## config.mk

```make
export PLATFORM = asap7
export DESIGN_NAME = kernel_pixel_streamer_flat
export DESIGN_NICKNAME = d
export VERILOG_FILES = /design/src/rtl/kernel_pixel_streamer_if.sv /design/src/rtl/kernel_pixel_streamer.sv /design/src/flat_wrapper.sv
export SDC_FILE = /design/constraint.sdc
export NUM_CORES = 1
export LEC_CHECK = 0
export ABC_AREA = 0
export ABC_CLOCK_PERIOD_IN_PS = 1316
export BUFFER_PORTS_ARGS = -buffer_cell BUFx2_ASAP7_75t_R
export CAP_MARGIN = 20
export CORE_ASPECT_RATIO = 0.9
export CORE_UTILIZATION = 45
export CORNER = WC
export DETAILED_ROUTE_END_ITERATION = 16
export GPL_ROUTABILITY_DRIVEN = 1
export PLACE_DENSITY = 0.7
export SKIP_LAST_GASP = 1
export SLEW_MARGIN = 25
export SYNTH_ARGS = -nofsm -noshare
export SYNTH_HDL_FRONTEND = slang
export SYNTH_SLANG_ARGS = --single-unit
```

## constraint.sdc

```tcl
# times in ps, capacitances in fF
create_clock -name clk -period 1316 [get_ports clk]
set_clock_uncertainty 15 [all_clocks]
set_input_delay 65.8 -clock clk [delete_from_list [all_inputs] [get_ports clk]]
set_output_delay 65.8 -clock clk [all_outputs]
set_load 2 [all_outputs]
```

## src/rtl/kernel_pixel_streamer_if.sv

```systemverilog
// Pixel/result bus between the kernel pixel streamer and its frame RAM, kernel bank and result RAM.
// The streamer is the master; the surrounding memories and kernels form the slave side.
interface kernel_pixel_streamer_if #(
    parameter int unsigned bitSize    = 6,
    parameter int unsigned pixelWidth = 8
);
    logic                  start;
    logic                  busy;
    logic                  done;
    logic [bitSize:0]      mem_addr;
    logic [pixelWidth-1:0] mem_rdata;
    logic                  we;
    logic [bitSize:0]      pixel_position_or_address;
    logic [pixelWidth-1:0] data_in;
    logic [pixelWidth-1:0] result_in;
    logic                  wb_we;
    logic [bitSize:0]      wb_addr;
    logic [pixelWidth-1:0] wb_data;

    modport master (
        input  start, mem_rdata, result_in,
        output busy, done, mem_addr, we, pixel_position_or_address, data_in,
               wb_we, wb_addr, wb_data
    );

    modport slave (
        output start, mem_rdata, result_in,
        input  busy, done, mem_addr, we, pixel_position_or_address, data_in,
               wb_we, wb_addr, wb_data
    );
endinterface

```

## src/rtl/kernel_pixel_streamer.sv

```systemverilog
// Streams an N*N frame into the kernel bank (LOAD), then sweeps it again to collect results
// (READOUT); every beat lasts two clocks to suit the kernels' alternate-cycle sampling.
module kernel_pixel_streamer #(
    parameter int unsigned N          = 8,
    parameter int unsigned bitSize    = 6,
    parameter int unsigned pixelWidth = 8
) (
    input logic                     clk,
    input logic                     rst,
    kernel_pixel_streamer_if.master bus
);
    localparam int unsigned AW = bitSize + 1;
    localparam logic [AW-1:0] Last = AW'(N * N - 1);

    typedef enum logic [2:0] {StIdle, StPrime, StLoad, StReadout, StDone} state_e;

    state_e        state;
    logic          phase;
    logic [AW-1:0] k;

    // data_in doubles as the prefetch register: it is loaded with the next pixel at each beat end.
    always_ff @(posedge clk or posedge rst) begin
        if (rst) begin
            state                         <= StIdle;
            phase                         <= 1'b0;
            k                             <= '0;
            bus.busy                      <= 1'b0;
            bus.done                      <= 1'b0;
            bus.we                        <= 1'b0;
            bus.wb_we                     <= 1'b0;
            bus.mem_addr                  <= '0;
            bus.pixel_position_or_address <= '0;
            bus.data_in                   <= '0;
            bus.wb_addr                   <= '0;
            bus.wb_data                   <= '0;
        end else begin
            bus.done  <= 1'b0;
            bus.wb_we <= 1'b0;
            unique case (state)
                StIdle: begin
                    if (bus.start) begin
                        state        <= StPrime;
                        bus.busy     <= 1'b1;
                        bus.mem_addr <= '0;
                    end
                end
                StPrime: begin
                    state                         <= StLoad;
                    k                             <= '0;
                    phase                         <= 1'b0;
                    bus.we                        <= 1'b1;
                    bus.pixel_position_or_address <= '0;
                    bus.data_in                   <= bus.mem_rdata;
                    bus.mem_addr                  <= AW'(1);
                end
                StLoad: begin
                    if (!phase) begin
                        phase <= 1'b1;
                    end else begin
                        phase <= 1'b0;
                        if (k == Last) begin
                            state                         <= StReadout;
                            k                             <= '0;
                            bus.we                        <= 1'b0;
                            bus.pixel_position_or_address <= '0;
                            bus.data_in                   <= '0;
                            bus.mem_addr                  <= '0;
                        end else begin
                            k                             <= k + AW'(1);
                            bus.pixel_position_or_address <= k + AW'(1);
                            bus.data_in                   <= bus.mem_rdata;
                            bus.mem_addr                  <= k + AW'(2);
                        end
                    end
                end
                StReadout: begin
                    if (!phase) begin
                        // Result is stable for the whole beat, so the strobe lands in cycle B.
                        phase       <= 1'b1;
                        bus.wb_we   <= 1'b1;
                        bus.wb_addr <= k;
                        bus.wb_data <= bus.result_in;
                    end else begin
                        phase <= 1'b0;
                        if (k == Last) begin
                            state                         <= StDone;
                            k                             <= '0;
                            bus.busy                      <= 1'b0;
                            bus.done                      <= 1'b1;
                            bus.pixel_position_or_address <= '0;
                        end else begin
                            k                             <= k + AW'(1);
                            bus.pixel_position_or_address <= k + AW'(1);
                        end
                    end
                end
                StDone: begin
                    state <= StIdle;
                end
                default: begin
                    state <= StIdle;
                end
            endcase
        end
    end
endmodule

```

## src/flat_wrapper.sv

```systemverilog
// flat-port wrapper written by rule: the top's interface ports become plain ports
module kernel_pixel_streamer_flat 
#(
    parameter int unsigned N          = 8,
    parameter int unsigned bitSize    = 6,
    parameter int unsigned pixelWidth = 8
)
  (clk, rst, bus_start, bus_mem_rdata, bus_result_in, bus_busy, bus_done, bus_mem_addr, bus_we, bus_pixel_position_or_address, bus_data_in, bus_wb_we, bus_wb_addr, bus_wb_data);
  kernel_pixel_streamer_if #(.bitSize(bitSize), .pixelWidth(pixelWidth)) bus_i ();
  input logic clk;
  input logic rst;
  input wire logic [$bits(bus_i.start)-1:0] bus_start;
  input wire logic [$bits(bus_i.mem_rdata)-1:0] bus_mem_rdata;
  input wire logic [$bits(bus_i.result_in)-1:0] bus_result_in;
  output wire logic [$bits(bus_i.busy)-1:0] bus_busy;
  output wire logic [$bits(bus_i.done)-1:0] bus_done;
  output wire logic [$bits(bus_i.mem_addr)-1:0] bus_mem_addr;
  output wire logic [$bits(bus_i.we)-1:0] bus_we;
  output wire logic [$bits(bus_i.pixel_position_or_address)-1:0] bus_pixel_position_or_address;
  output wire logic [$bits(bus_i.data_in)-1:0] bus_data_in;
  output wire logic [$bits(bus_i.wb_we)-1:0] bus_wb_we;
  output wire logic [$bits(bus_i.wb_addr)-1:0] bus_wb_addr;
  output wire logic [$bits(bus_i.wb_data)-1:0] bus_wb_data;
  assign bus_i.start = bus_start;
  assign bus_i.mem_rdata = bus_mem_rdata;
  assign bus_i.result_in = bus_result_in;
  assign bus_busy = bus_i.busy;
  assign bus_done = bus_i.done;
  assign bus_mem_addr = bus_i.mem_addr;
  assign bus_we = bus_i.we;
  assign bus_pixel_position_or_address = bus_i.pixel_position_or_address;
  assign bus_data_in = bus_i.data_in;
  assign bus_wb_we = bus_i.wb_we;
  assign bus_wb_addr = bus_i.wb_addr;
  assign bus_wb_data = bus_i.wb_data;
  kernel_pixel_streamer #(.N(N), .bitSize(bitSize), .pixelWidth(pixelWidth)) u_core (.clk(clk), .rst(rst), .bus(bus_i));
endmodule
```

==> summary.txt, run 1 <==
Timing
  – Unrepaired setup endpoints after global routing: false
  – Final period util: 37.0%
  – Final setup fails: 0
  – Worst-Margin Slew: ~160 ps
  – Max frequency: just over 2 GHz
  – Final worst path period need: between 400 and 500 ps
  – Hold Vio Cnt, Final: 0
  – Relative slew slack: 49.0%
  – Setup TNS: 0 ps
  – Fin. max-slew vios: 0
  – Hold Worst Slack: between 10 and 15 ps

Synthesis
  – Netlist cell types: 31
  – Register area share after synthesis: between 50 and 60%
  – Syn Inst Count: 219
  – Post-synth top area cell: DFFASRHQNx1
  – Share of the synthesized area in the top cell type: approximately 53%
  – Cell Area, Synth: roughly 32 um2
  – Synthesis Warnings: 1
  – Post-Syn Area per Cell: between 0.1 and 0.15 um2
  – Synth area leaders: DFFASRHQNx1 (53%), INVx1 (6.6%), OA21x2 (5.7%)
  – Yosys reg bits: 45

Final layout
  – Most frequent cells in the layout: BUFx2 (76), INVx1 (48), DFFASRHQNx1 (45), TIEHIx1 (45), OA21x2 (18)
  – ANT cells: 0
  – Nets: 346
  – Most common cell after layout, fill and taps aside: BUFx2
  – Layout cell share with drive strength beyond 1: approximately two fifths
  – Fill cell count: 424
  – Area grow syn2layout: 25.9%

Clock network
  – Clock Latency Late Sink: a little over 80 ps
  – Clock buffer depth: 2
  – Reg clk slew, reported paths: between 50 and 60 ps
  – CTS tree: done
  – CTS resizes: 0
  – Post-CTS Setup Repair Bufs: 0
  – H-tree depth: 2
  – Num CTS Buffers: 5
  – Root Driver: BUFx2
  – # clock sinks: 45

Floorplanning
  – Core Rows: 29
  – I/O pin count: 60
  – Die ar.: 110 um2
  – Starting Density: a little under half
  – Core Area: approximately 69 um2
  – Die Ht: ~10 um
  – Die Width: 10.9 um

Setup path
  – CP Launch Type: register
  – Required time of the critical path: 1356 ps
  – Critical path buffers and inverters: 3
  – Worst endpoint data arrival time: around 530 ps
  – Largest fanout on the critical path: 10
  – Slowest-stage cell, CP: DFFASRHQNx1
  – Cell mode on critical path: BUFx4f
  – Critical path class: reg2reg
  – Critical path endpoint category: register
  – CP max stage delay: ~140 ps
  – Critical path's top delay family: buffers and inverters
  – Crit path cell chain: INVx1, OR4x1, BUFx4f, BUFx4f, NAND2x1, OA21x2

Route
  – Post-DRT Antenna Nets: 0
  – Post-Route WL: about 600 um
  – Drt pass-1 iters: 4
  – M4 wire len: around 55 um
  – Wl on M2: 243 um
  – Drt wl/cell: between 1.5 and 2 um
  – DR vias/cell: between 6 and 7
  – Via count: approximately 2300
  – # DRC: 0
  – Iter 0 DRT Violations: 55
  – Wire length on M3: between 200 and 300 um

Global route
  – Number of global-route vias before repair: 2238
  – Largest net degree at the start of global routing: 25
  – First-pass GRT wire length: between 1000 and 1500 um
  – Gr usage total: between 7 and 8%
  – Congestion Overflow GR: 0

Flow run
  – Max cap viols: 0

Pwr
  – P per Cell Area: ~4200 mW/mm2
  – Peak supply drop: between 0.9 and 1 mV
  – P_leak: between 300 and 400 nW

Placed design
  – GPL Wtd Cong: 0.536
  – I/O Buffers: 59
  – Post-DP HPWL: between 400 and 500 um

Run status
  – Outcome: finished, final reports clean

Min path
  – Worst Hold Class: in2reg
## through the flow
stage          std cells  worst slack, ps  instance area [um2]  util (%)  total power [W]
2_1_floorplan        263              877                 34.2         -         0.000139
5_1_grt              386              815                 40.6      58.6         0.000179
3_3_place_gp         366              816                 39.0      56.2         0.000155
4_1_cts              385              831                 40.6      58.5         0.000172
3_5_place_dp         368              841                 39.2      56.6         0.000157
6_report             386              829                 40.6      58.6         0.000171
## worst register-to-register path: stages, from the launching register on
cell and delay, ps:
DFFASRHQNx1 143, INVx1 54, OR4x1 99, BUFx4f 56, BUFx4f 40, NAND2x1 19
OA21x2 34
## power by group
part,switching [W],internal (W)
combinational,0.0000462,0.0000467
sequential,0.0000107,0.0000521
clock,0.00000951,0.00000589
## sequential cells by signal (all words and copies together) (netlist names)
register / flops
u_core.bus.data_in: 8
u_core.bus.wb_data: 8
u_core.bus.mem_addr: 7
u_core.bus.wb_addr: 7
u_core.k: 7
u_core.state: 3
u_core.bus.busy: 1
u_core.bus.done: 1
u_core.bus.wb_we: 1
u_core.bus.we: 1
u_core.phase: 1
## cell usage after synthesis
master,number
BUFx2,12
OR3x1,5
INVx1,49
AO31x2,3
OAI21x1,1
OAI22x1,2
OR5x1,2
DFFASRHQNx1,45
NOR3x1,1
AO221x1,1
OA211x2,4
NOR2x1,2
TIEHIx1,1
BUFx4f,1
BUFx6f,2
OR4x1,8
XNOR2x2,1
NAND2x1,14
AND2x2,3
OA21x2,18
AOI22x1,1
XOR2x2,1
AO22x1,3
AND4x1,2
AND3x1,7
AO22x2,8
AOI21x1,1
INVx2,1
AO32x1,4
AO21x1,6
OR2x2,10
## final cells by class
class | count | area (um2) | share of cell area (%)
sequential | 45 | 17.1 | 42.0
timing repair buffer | 72 | 5.34 | 13.1
clock inverter | 1 | 0.0729 | 0.179
tap | 58 | 1.69 | 4.16
tie | 45 | 1.97 | 4.84
inverter | 50 | 2.22 | 5.45
multi-input combinational | 108 | 11.7 | 28.8
clock buffer | 7 | 0.612 | 1.51
## timing repair
item / 4_1_cts / 5_1_grt
setup endpoints to repair: 0 / 0
hold buffers: 9 / 1
endpoints found under the hold margin: 29 / 1
## path summary, 6_finish.rpt
check                      slack (ps)  depth (start not counted)             start                     to
min                                13                          3  bus_mem_rdata[1]  u_core.bus.data_in[1]
min reg2reg                        67                          1   u_core.bus.busy        u_core.bus.busy
min in group asynchronous          15                          3               rst  u_core.bus.data_in[6]
max                               829                          6   u_core.state[2]  u_core.bus.wb_addr[3]
max in group asynchronous        1100                          4               rst          u_core.bus.we
max reg2reg                       829                          6   u_core.state[2]  u_core.bus.wb_addr[3]
## cell families (layout without fill, tap and decap cells)
| group | count (synthesis) | count (layout) | share of synthesized area, % |
|---|---|---|---|
| flops | 45 | 45 | 52.8 |
| simple gates | 54 | 54 | 15.5 |
| compound gates | 52 | 52 | 19.7 |
| xor+xnor | 2 | 2 | 0.994 |
| buf+inv | 65 | 130 | 10.8 |
| other cells | 1 | 45 | 0.136 |
## per-layer routing
layer | track usage, % | part of all wire [%] | vias up
M1 | - | - | 883
M2 | 16.1 | 41 | 1269
M6 | 0 | 0 | 0
M3 | 13.3 | 45 | 148
M5 | 2.72 | 5.2 | 0
M7 | 0 | 0 | -
M4 | 2.75 | 9.2 | 35
No activity file was read; power rests on OpenSTA's default activity.
==> run 2: changes to the inputs <==
--- a/config.mk
+++ b/config.mk
@@ -6,7 +6,7 @@
 export NUM_CORES = 1
 export LEC_CHECK = 0
 export ABC_AREA = 0
-export ABC_CLOCK_PERIOD_IN_PS = 1316
+export ABC_CLOCK_PERIOD_IN_PS = 400
 export BUFFER_PORTS_ARGS = -buffer_cell BUFx2_ASAP7_75t_R
 export CAP_MARGIN = 20
 export CORE_ASPECT_RATIO = 0.9
@@ -14,7 +14,7 @@
 export CORNER = WC
 export DETAILED_ROUTE_END_ITERATION = 16
 export GPL_ROUTABILITY_DRIVEN = 1
-export PLACE_DENSITY = 0.7
+export PLACE_DENSITY = 0.72
 export SKIP_LAST_GASP = 1
 export SLEW_MARGIN = 25
 export SYNTH_ARGS = -nofsm -noshare
==> constraint.sdc (replaced) <==
# times in ps, capacitances in fF
create_clock -name clk -period 400 [get_ports clk]
set_clock_uncertainty 15 [all_clocks]
set_input_delay 20 -clock clk [delete_from_list [all_inputs] [get_ports clk]]
set_output_delay 20 -clock clk [all_outputs]
set_load 2 [all_outputs]
==> run 2 against run 1 <==
Against the previous run:
- global-route usage up 0.62 points
- clock power grew to 3.4 times the previous value
- critical endpoint is now u_core.bus.data_in[1]
- core utilization rose by 5.4 points
- largest cell class unchanged
- final area is 9.2% higher
- via count rose by 11%
==> summary.txt, run 2 (synthesis gave the netlist of run 1 again) <==
Run status
  – Outcome: finished, final reports clean

Timing
  – Relative slew slack: 54.3% (+5.3 points)
  – Unrepaired setup endpoints after global routing: false
  – Final worst path period need: 394 ps (-92.4 ps)
  – Final period util: 98.6% (+62 points)
  – Hold Worst Slack: 8.10 ps (-5.21 ps)
  – Max frequency: 2.54 GHz (+23%)
  – Final setup fails: 0 (unchanged)
  – Hold Vio Cnt, Final: 0 (unchanged)
  – Fin. max-slew vios: 0 (unchanged)
  – Worst-Margin Slew: 146 ps (-17.1 ps)

Final layout
  – Nets: 397 (+15%)
  – Biggest regs: u_core.bus.data_in: 8 flops, u_core.bus.wb_data: 8 flops
  – ANT cells: 0 (unchanged)
  – Layout cell share with drive strength beyond 1: 48.0% (+8.4 points)
  – Most frequent cells in the layout: BUFx2 (124), INVx1 (47), DFFASRHQNx1 (45), TIEHIx1 (45), OA21x2 (18)
  – Area grow syn2layout: 37.5%
  – Most common cell after layout, fill and taps aside: BUFx2
  – Non-filler cells, final: 437 (+13%)

Floorplanning
  – Starting Density: 46.6% (unchanged)
  – Die ar.: 110 um2 (unchanged)
  – I/O pin count: 60 (unchanged)
  – Core Area: 69.3 um2 (unchanged)
  – Die Ht: 10.0 um (unchanged)
  – Core Rows: 29 (unchanged)
  – Die Width: 10.9 um (unchanged)

Pwr
  – Clock share of power: 8.9% (about the same)
  – Sw Share: 38.8% (about the same)
  – Combinational Power Share: 57.8% (+3.5 points)
  – P_leak: 411 nW (+16%)
  – P_int: 0.000358 W (+240%)
  – P per Cell Area: 13200 mW/mm2 (+210%)
  – Register share of total power: 33.3% (-3.4 points)
  – Sw power: 0.000227 W (+240%)
  – Peak supply drop: 3.32 mV (+250%)

Route
  – Iter 0 DRT Violations: 69 (+25%)
  – Via count: 2590 (+11%)
  – Drt wl/cell: 1.55 um (-0.48%)
  – M4 wire len: 76 um (+38%)
  – Max layer used: M5
  – # DRC: 0 (unchanged)
  – DR vias/cell: 5.93 (-2.0%)
  – Wl on M2: 259 um (+6.6%)
  – Post-Route WL: 676 um (+13%)
  – Drt pass-1 iters: 3 (-1)
  – Post-DRT Antenna Nets: 0 (unchanged)
  – Wire length on M3: 318 um (+18%)

Setup path
  – CP Launch Type: register
  – Largest fanout on the critical path: 8 (-2)
  – Worst r2r src: u_core.k[3]
  – Worst endpoint data arrival time: 461 ps (-66 ps)
  – Required time of the critical path: 466 ps (-889 ps)
  – Critical path startpoint: u_core.k[3]
  – Critical path class: reg2reg
  – Critical path endpoint category: register

Placed design
  – I/O Buffers: 59 (unchanged)
  – Number of instances in the placed design: 379 (+3.0%)
  – Post-DP HPWL: 470 um (+2.9%)
  – GPL Wtd Cong: 0.544 (+1.5%)

Clock network
  – Num CTS Buffers: 5 (unchanged)
  – H-tree depth: 2 (unchanged)
  – CTS tree: done
  – Reg clk slew, reported paths: 62 ps (+4 ps)
  – Clock buffer depth: 2 (unchanged)
  – Root Driver: BUFx2
  – # clock sinks: 45 (unchanged)
  – Clock Latency Late Sink: 82 ps (about the same)

Global route
  – First-pass GRT wire length: 1100 um (+9.7%)
  – Congestion Overflow GR: 0 (unchanged)
  – Number of global-route vias before repair: 2403 (+7.4%)
  – Largest net degree at the start of global routing: 33 (+32%)
  – Gr usage total: 7.70% (+0.62 points)

Flow run
  – Max cap viols: 0 (unchanged)

Min path
  – Worst Hold Class: in2reg
  – HP Start: bus_start
-- run 2: changes by cell type in the layout (fill, tap and decap cells not counted) --
cell and delta:
INVx1 -1, BUFx2 +48, BUFx4f -2, BUFx5 +1
INVx2 +1, INVx4 +1, BUFx3 +3
-- run 2: worst paths after layout --
path | end | slack (ps) | depth (start not counted)
setup reg to reg | u_core.bus.data_in[1] | 6 | 4
hold reg to reg | u_core.bus.mem_addr[6] | 67 | 1
min in group asynchronous | u_core.bus.data_in[5] | 11 | 5
hold / removal | u_core.bus.busy | 8 | 5
max in group asynchronous | u_core.bus.busy | 294 | 5
setup / recovery | u_core.bus.data_in[1] | 6 | 4
-- run 2: area by class of cell --
cell class,count,area (um2)
fillers,371,24.9
flip-flops and latches,45,17.1
multi-input cells,108,11.7
repair buffers,123,9.05
inverters,50,2.23
tie cells,45,1.97
well taps,58,1.69
clock buffers,6,0.539
clock inverters,2,0.160
-- run 2: power by group through the flow --
stage                     clock network (W)  logic, W  registers (W)
after floorplan                           0  0.000265       0.000195
after global placement                    0  0.000323       0.000198
after detailed placement                  0  0.000325       0.000199
after CTS                         0.0000529  0.000333       0.000196
after global routing              0.0000558  0.000355       0.000197
final                             0.0000520  0.000338       0.000195
-- run 2: critical path: stages, from the launching register on --
cell and delay (ps):
DFFASRHQNx1 110, OR5x1 81, OR5x1 62, OA211x2 74
AO22x2 49
-- run 2: layer usage --
layer	GRT usage [%]	up-vias
M1	-	985
M2	17.4	1401
M5	1.86	0
M6	0	0
M7	0	-
M3	15.4	177
M4	2.86	27
-- run 2: what timing repair did --
item | 4_1_cts | 5_1_grt
gates resized for setup | 0 | 1
hold buffers | 45 | 0
hold endpoints to repair | 32 | 0
setup endpoints to repair | 0 | 24
setup buffers | 0 | 5
-- run 2: per-stage QoR --
step                setup TNS, ps  utilization, %  setup WS, ps  area (um2)  power [W]
floorplan                    -256               -         -32.1        34.2   0.000459
global placement                0            57.7          11.1        40.0   0.000521
detailed placement              0            57.7          13.7        40.0   0.000524
CTS                             0            63.5         0.498        44.0   0.000581
global route                    0            64.0         0.890        44.4   0.000608
finish                          0            64.0          5.63        44.4   0.000585
==> run 3: changes to the inputs <==
--- a/config.mk
+++ b/config.mk
@@ -5,7 +5,7 @@
 export SDC_FILE = /design/constraint.sdc
 export NUM_CORES = 1
 export LEC_CHECK = 0
-export ABC_AREA = 0
+export ABC_AREA = 1
 export ABC_CLOCK_PERIOD_IN_PS = 400
 export BUFFER_PORTS_ARGS = -buffer_cell BUFx2_ASAP7_75t_R
 export CAP_MARGIN = 20
==> run 3 against run 2 <==
Against the previous run:
- final area rose by 8.3%
- via count rose by 2.4%
- non-clock buffer count grew 4
- critical endpoint is now u_core.bus.mem_addr[0]
- largest power group is now registers
==> summary.txt, run 3 <==
Final layout
  – Nets: 434 (+9.3%)
  – Layout cell share with drive strength beyond 1: 40.6% (-7.4 points)
  – Most frequent cells in the layout: BUFx2 (121), INVx1 (51), DFFASRHQNx1 (45), TIEHIx1 (45), AO21x1 (20)
  – Fin area: 48.1 um2 (+8.3%)
  – ANT cells: 0 (unchanged)
  – Biggest regs: u_core.bus.data_in: 8 flops, u_core.bus.wb_data: 8 flops
  – Most common cell after layout, fill and taps aside: BUFx2
  – Fill cell count: 421 (+13%)
  – Area grow syn2layout: 37.0%
  – Non-filler cells, final: 476 (+8.9%)

Timing
  – Final worst path period need: 394 ps (-0.495 ps)
  – Setup TNS: 0 ps (unchanged)
  – Max frequency: 2.54 GHz (+0.13%)
  – Hold Vio Cnt, Final: 0 (unchanged)
  – Worst-Margin Slew: 126 ps (-19.8 ps)
  – Final period util: 98.5% (-0.12 points)
  – Fin. max-slew vios: 0 (unchanged)
  – Final setup fails: 0 (unchanged)
  – Relative slew slack: 60.5% (+6.2 points)
  – Unrepaired setup endpoints after global routing: true

Min path
  – Worst Hold Class: in2async

Route
  – Via count: 2652 (+2.4%)
  – Post-DRT Antenna Nets: 0 (unchanged)
  – # DRC: 0 (unchanged)
  – Post-Route WL: 698 um (+3.3%)
  – Drt wl/cell: 1.47 um (-5.2%)
  – Iter 0 DRT Violations: 47 (-32%)
  – DR vias/cell: 5.57 (-6.0%)
  – Drt pass-1 iters: 3 (unchanged)

Synthesis
  – Commonest cells post-synth: INVx1 (52), DFFASRHQNx1 (45), AO21x1 (20)
  – Synthesis Warnings: 1 (unchanged)
  – Ys async rst share: 100% (unchanged)
  – Register area share after synthesis: 48.6% (-4.3 points)
  – Synth area leaders: DFFASRHQNx1 (49%), INVx1 (6.5%), OAI21x1 (5.6%)
  – Share of the synthesized area in the top cell type: 48.6% (-4.3 points)
  – Netlist cell types: 28 (-9.7%)
  – Cell Area, Synth: 35.1 um2 (+8.8%)
  – Yosys reg bits: 45 (unchanged)
  – Syn Inst Count: 248 (+13%)
  – Post-synth top area cell: DFFASRHQNx1
  – Dominant synthesized flop cell: DFFASRHQNx1
  – Post-Syn Area per Cell: 0.142 um2 (-4.0%)
  – Count leader, synth: INVx1

Setup path
  – Cell mode on critical path: INVx1
  – Critical path buffers and inverters: 3 (+3)
  – Critical path class: reg2reg
  – Slowest-stage cell, CP: DFFASRHQNx1
  – Critical path endpoint category: register
  – Largest fanout on the critical path: 4 (-4)
  – Required time of the critical path: 439 ps (-27 ps)
  – Reg-to-reg endpoint: u_core.bus.mem_addr[0]
  – R2R cell count: 8 (+4)
  – R2R Setup Slk: 6 ps (about the same)
  – CP max stage delay: 130 ps (+19 ps)
  – Worst endpoint data arrival time: 433 ps (-28 ps)
  – Worst r2r src: u_core.state[0]
  – Crit path cell chain: NAND2x2, BUFx6f, NOR3x1, NOR2x1, INVx1, NOR2x2, INVx1, OAI21x1
  – Critical path's top delay family: flip-flops
  – CP Launch Type: register

Flow run
  – Max cap viols: 0 (unchanged)

Clock network
  – Clock buffer depth: 2 (unchanged)
  – Root Driver: BUFx2
  – Reg clk slew, reported paths: 61 ps (about the same)
  – Clock Latency Late Sink: 81 ps (about the same)
  – Num CTS Buffers: 5 (unchanged)
  – CTS tree: done
  – # clock sinks: 45 (unchanged)
  – H-tree depth: 2 (unchanged)

Placed design
  – Number of instances in the placed design: 415 (+9.5%)
  – Placed Instance Area: 43.2 um2 (+7.9%)
  – Post-DP HPWL: 498 um (+5.9%)
  – GPL Wtd Cong: 0.531 (-2.3%)
  – I/O Buffers: 59 (unchanged)

Global route
  – Gr usage total: 7.34% (-0.35 points)
  – Congestion Overflow GR: 0 (unchanged)
  – Number of global-route vias before repair: 2483 (+3.3%)
  – Largest net degree at the start of global routing: 28 (-15%)
  – First-pass GRT wire length: 1130 um (+2.6%)

Pwr
  – Peak supply drop: 1.24 mV (-63%)
  – P per Cell Area: 2850 mW/mm2 (-78%)
  – P_leak: 583 nW (+42%)

Floorplanning
  – Core Area: 74.8 um2 (+7.9%)
  – Die Ht: 10.4 um (+3.4%)
  – Core Rows: 30 (+3.4%)
  – I/O pin count: 60 (unchanged)
  – Starting Density: 46.9% (+0.39 points)
  – Die Width: 11.3 um (+3.5%)
  – Die ar.: 117 um2 (+7.1%)

Run status
  – Outcome: finished, final reports clean
run 3: repair_timing:
item / in CTS / in global routing
setup buffers: 4 / 2
endpoints found under the setup margin: 15 / 23
resized for setup: 1 / 5
endpoints found under the hold margin: 36 / 4
pin swaps: 1 / 2
hold buffers: 41 / 4
cloned: 0 / 2
run 3: layer usage:
layer	wire, um	GRT usage [%]
M4	70	2.91
M6	0	0
M5	26	1.90
M3	334	14.5
M2	266	16.8
M7	0	0
run 3: stage by stage:
stage          hold slack, ps  setup WS, ps  power [W]  util (%)
2_1_floorplan            11.9          4.94  0.0000777         -
3_3_place_gp             42.2          8.60  0.0000822      57.7
3_5_place_dp             43.5          2.48  0.0000823      57.7
4_1_cts                 0.582          3.25   0.000138      63.2
5_1_grt                  5.66         -7.52   0.000142      64.3
6_report                 11.8          6.12   0.000137      64.3
run 3: worst max-delay path by stage:
stage / startpoint / end / slack [ps] / cells after the start
floorplan: u_core.state[2] / u_core.bus.mem_addr[0] / 5 / 7
global placement: u_core.state[2] / u_core.bus.wb_data[5] / 9 / 5
detailed placement: u_core.state[2] / u_core.bus.wb_addr[5] / 2 / 5
CTS: u_core.state[0] / u_core.bus.data_in[5] / 3 / 7
global route: u_core.state[0] / u_core.bus.mem_addr[6] / -8 / 8
finish: u_core.state[0] / u_core.bus.mem_addr[0] / 6 / 8
run 3: report_power, final:
group	switching [W]	internal (W)
clock	0.0000318	0.0000194
combinational	0.00000864	0.00000855
sequential	0.000000703	0.0000676
run 3: kinds of logic after synthesis:
kind of cell | Yosys count | share of synthesized area [%]
AO/OA/AOI/OAI | 56 | 17.4
XOR/XNOR | 2 | 0.914
buffers and inverters | 71 | 11.2
flip-flops | 45 | 48.6
other | 1 | 0.125
AND/OR/NAND/NOR | 73 | 21.7
run 3: cell type report:
class                   count  area [um2]  share of cell area, %
clock buffers               7       0.612                   1.27
clock inverters             1      0.0729                  0.152
inverters                  59        2.73                   5.67
multi-input cells         132        14.2                   29.6
flip-flops and latches     45        17.1                   35.5
well taps                  60        1.75                   3.64
tie cells                  45        1.97                   4.09
repair buffers            127        9.70                   20.2
run 3: worst register-to-register path: stages, from the launching register on:
cell         delay [ps]
DFFASRHQNx1         130
NAND2x2              49
BUFx6f               37
NOR3x1               17
NOR2x1               28
INVx1                28
NOR2x2               21
INVx1                22
OAI21x1              20
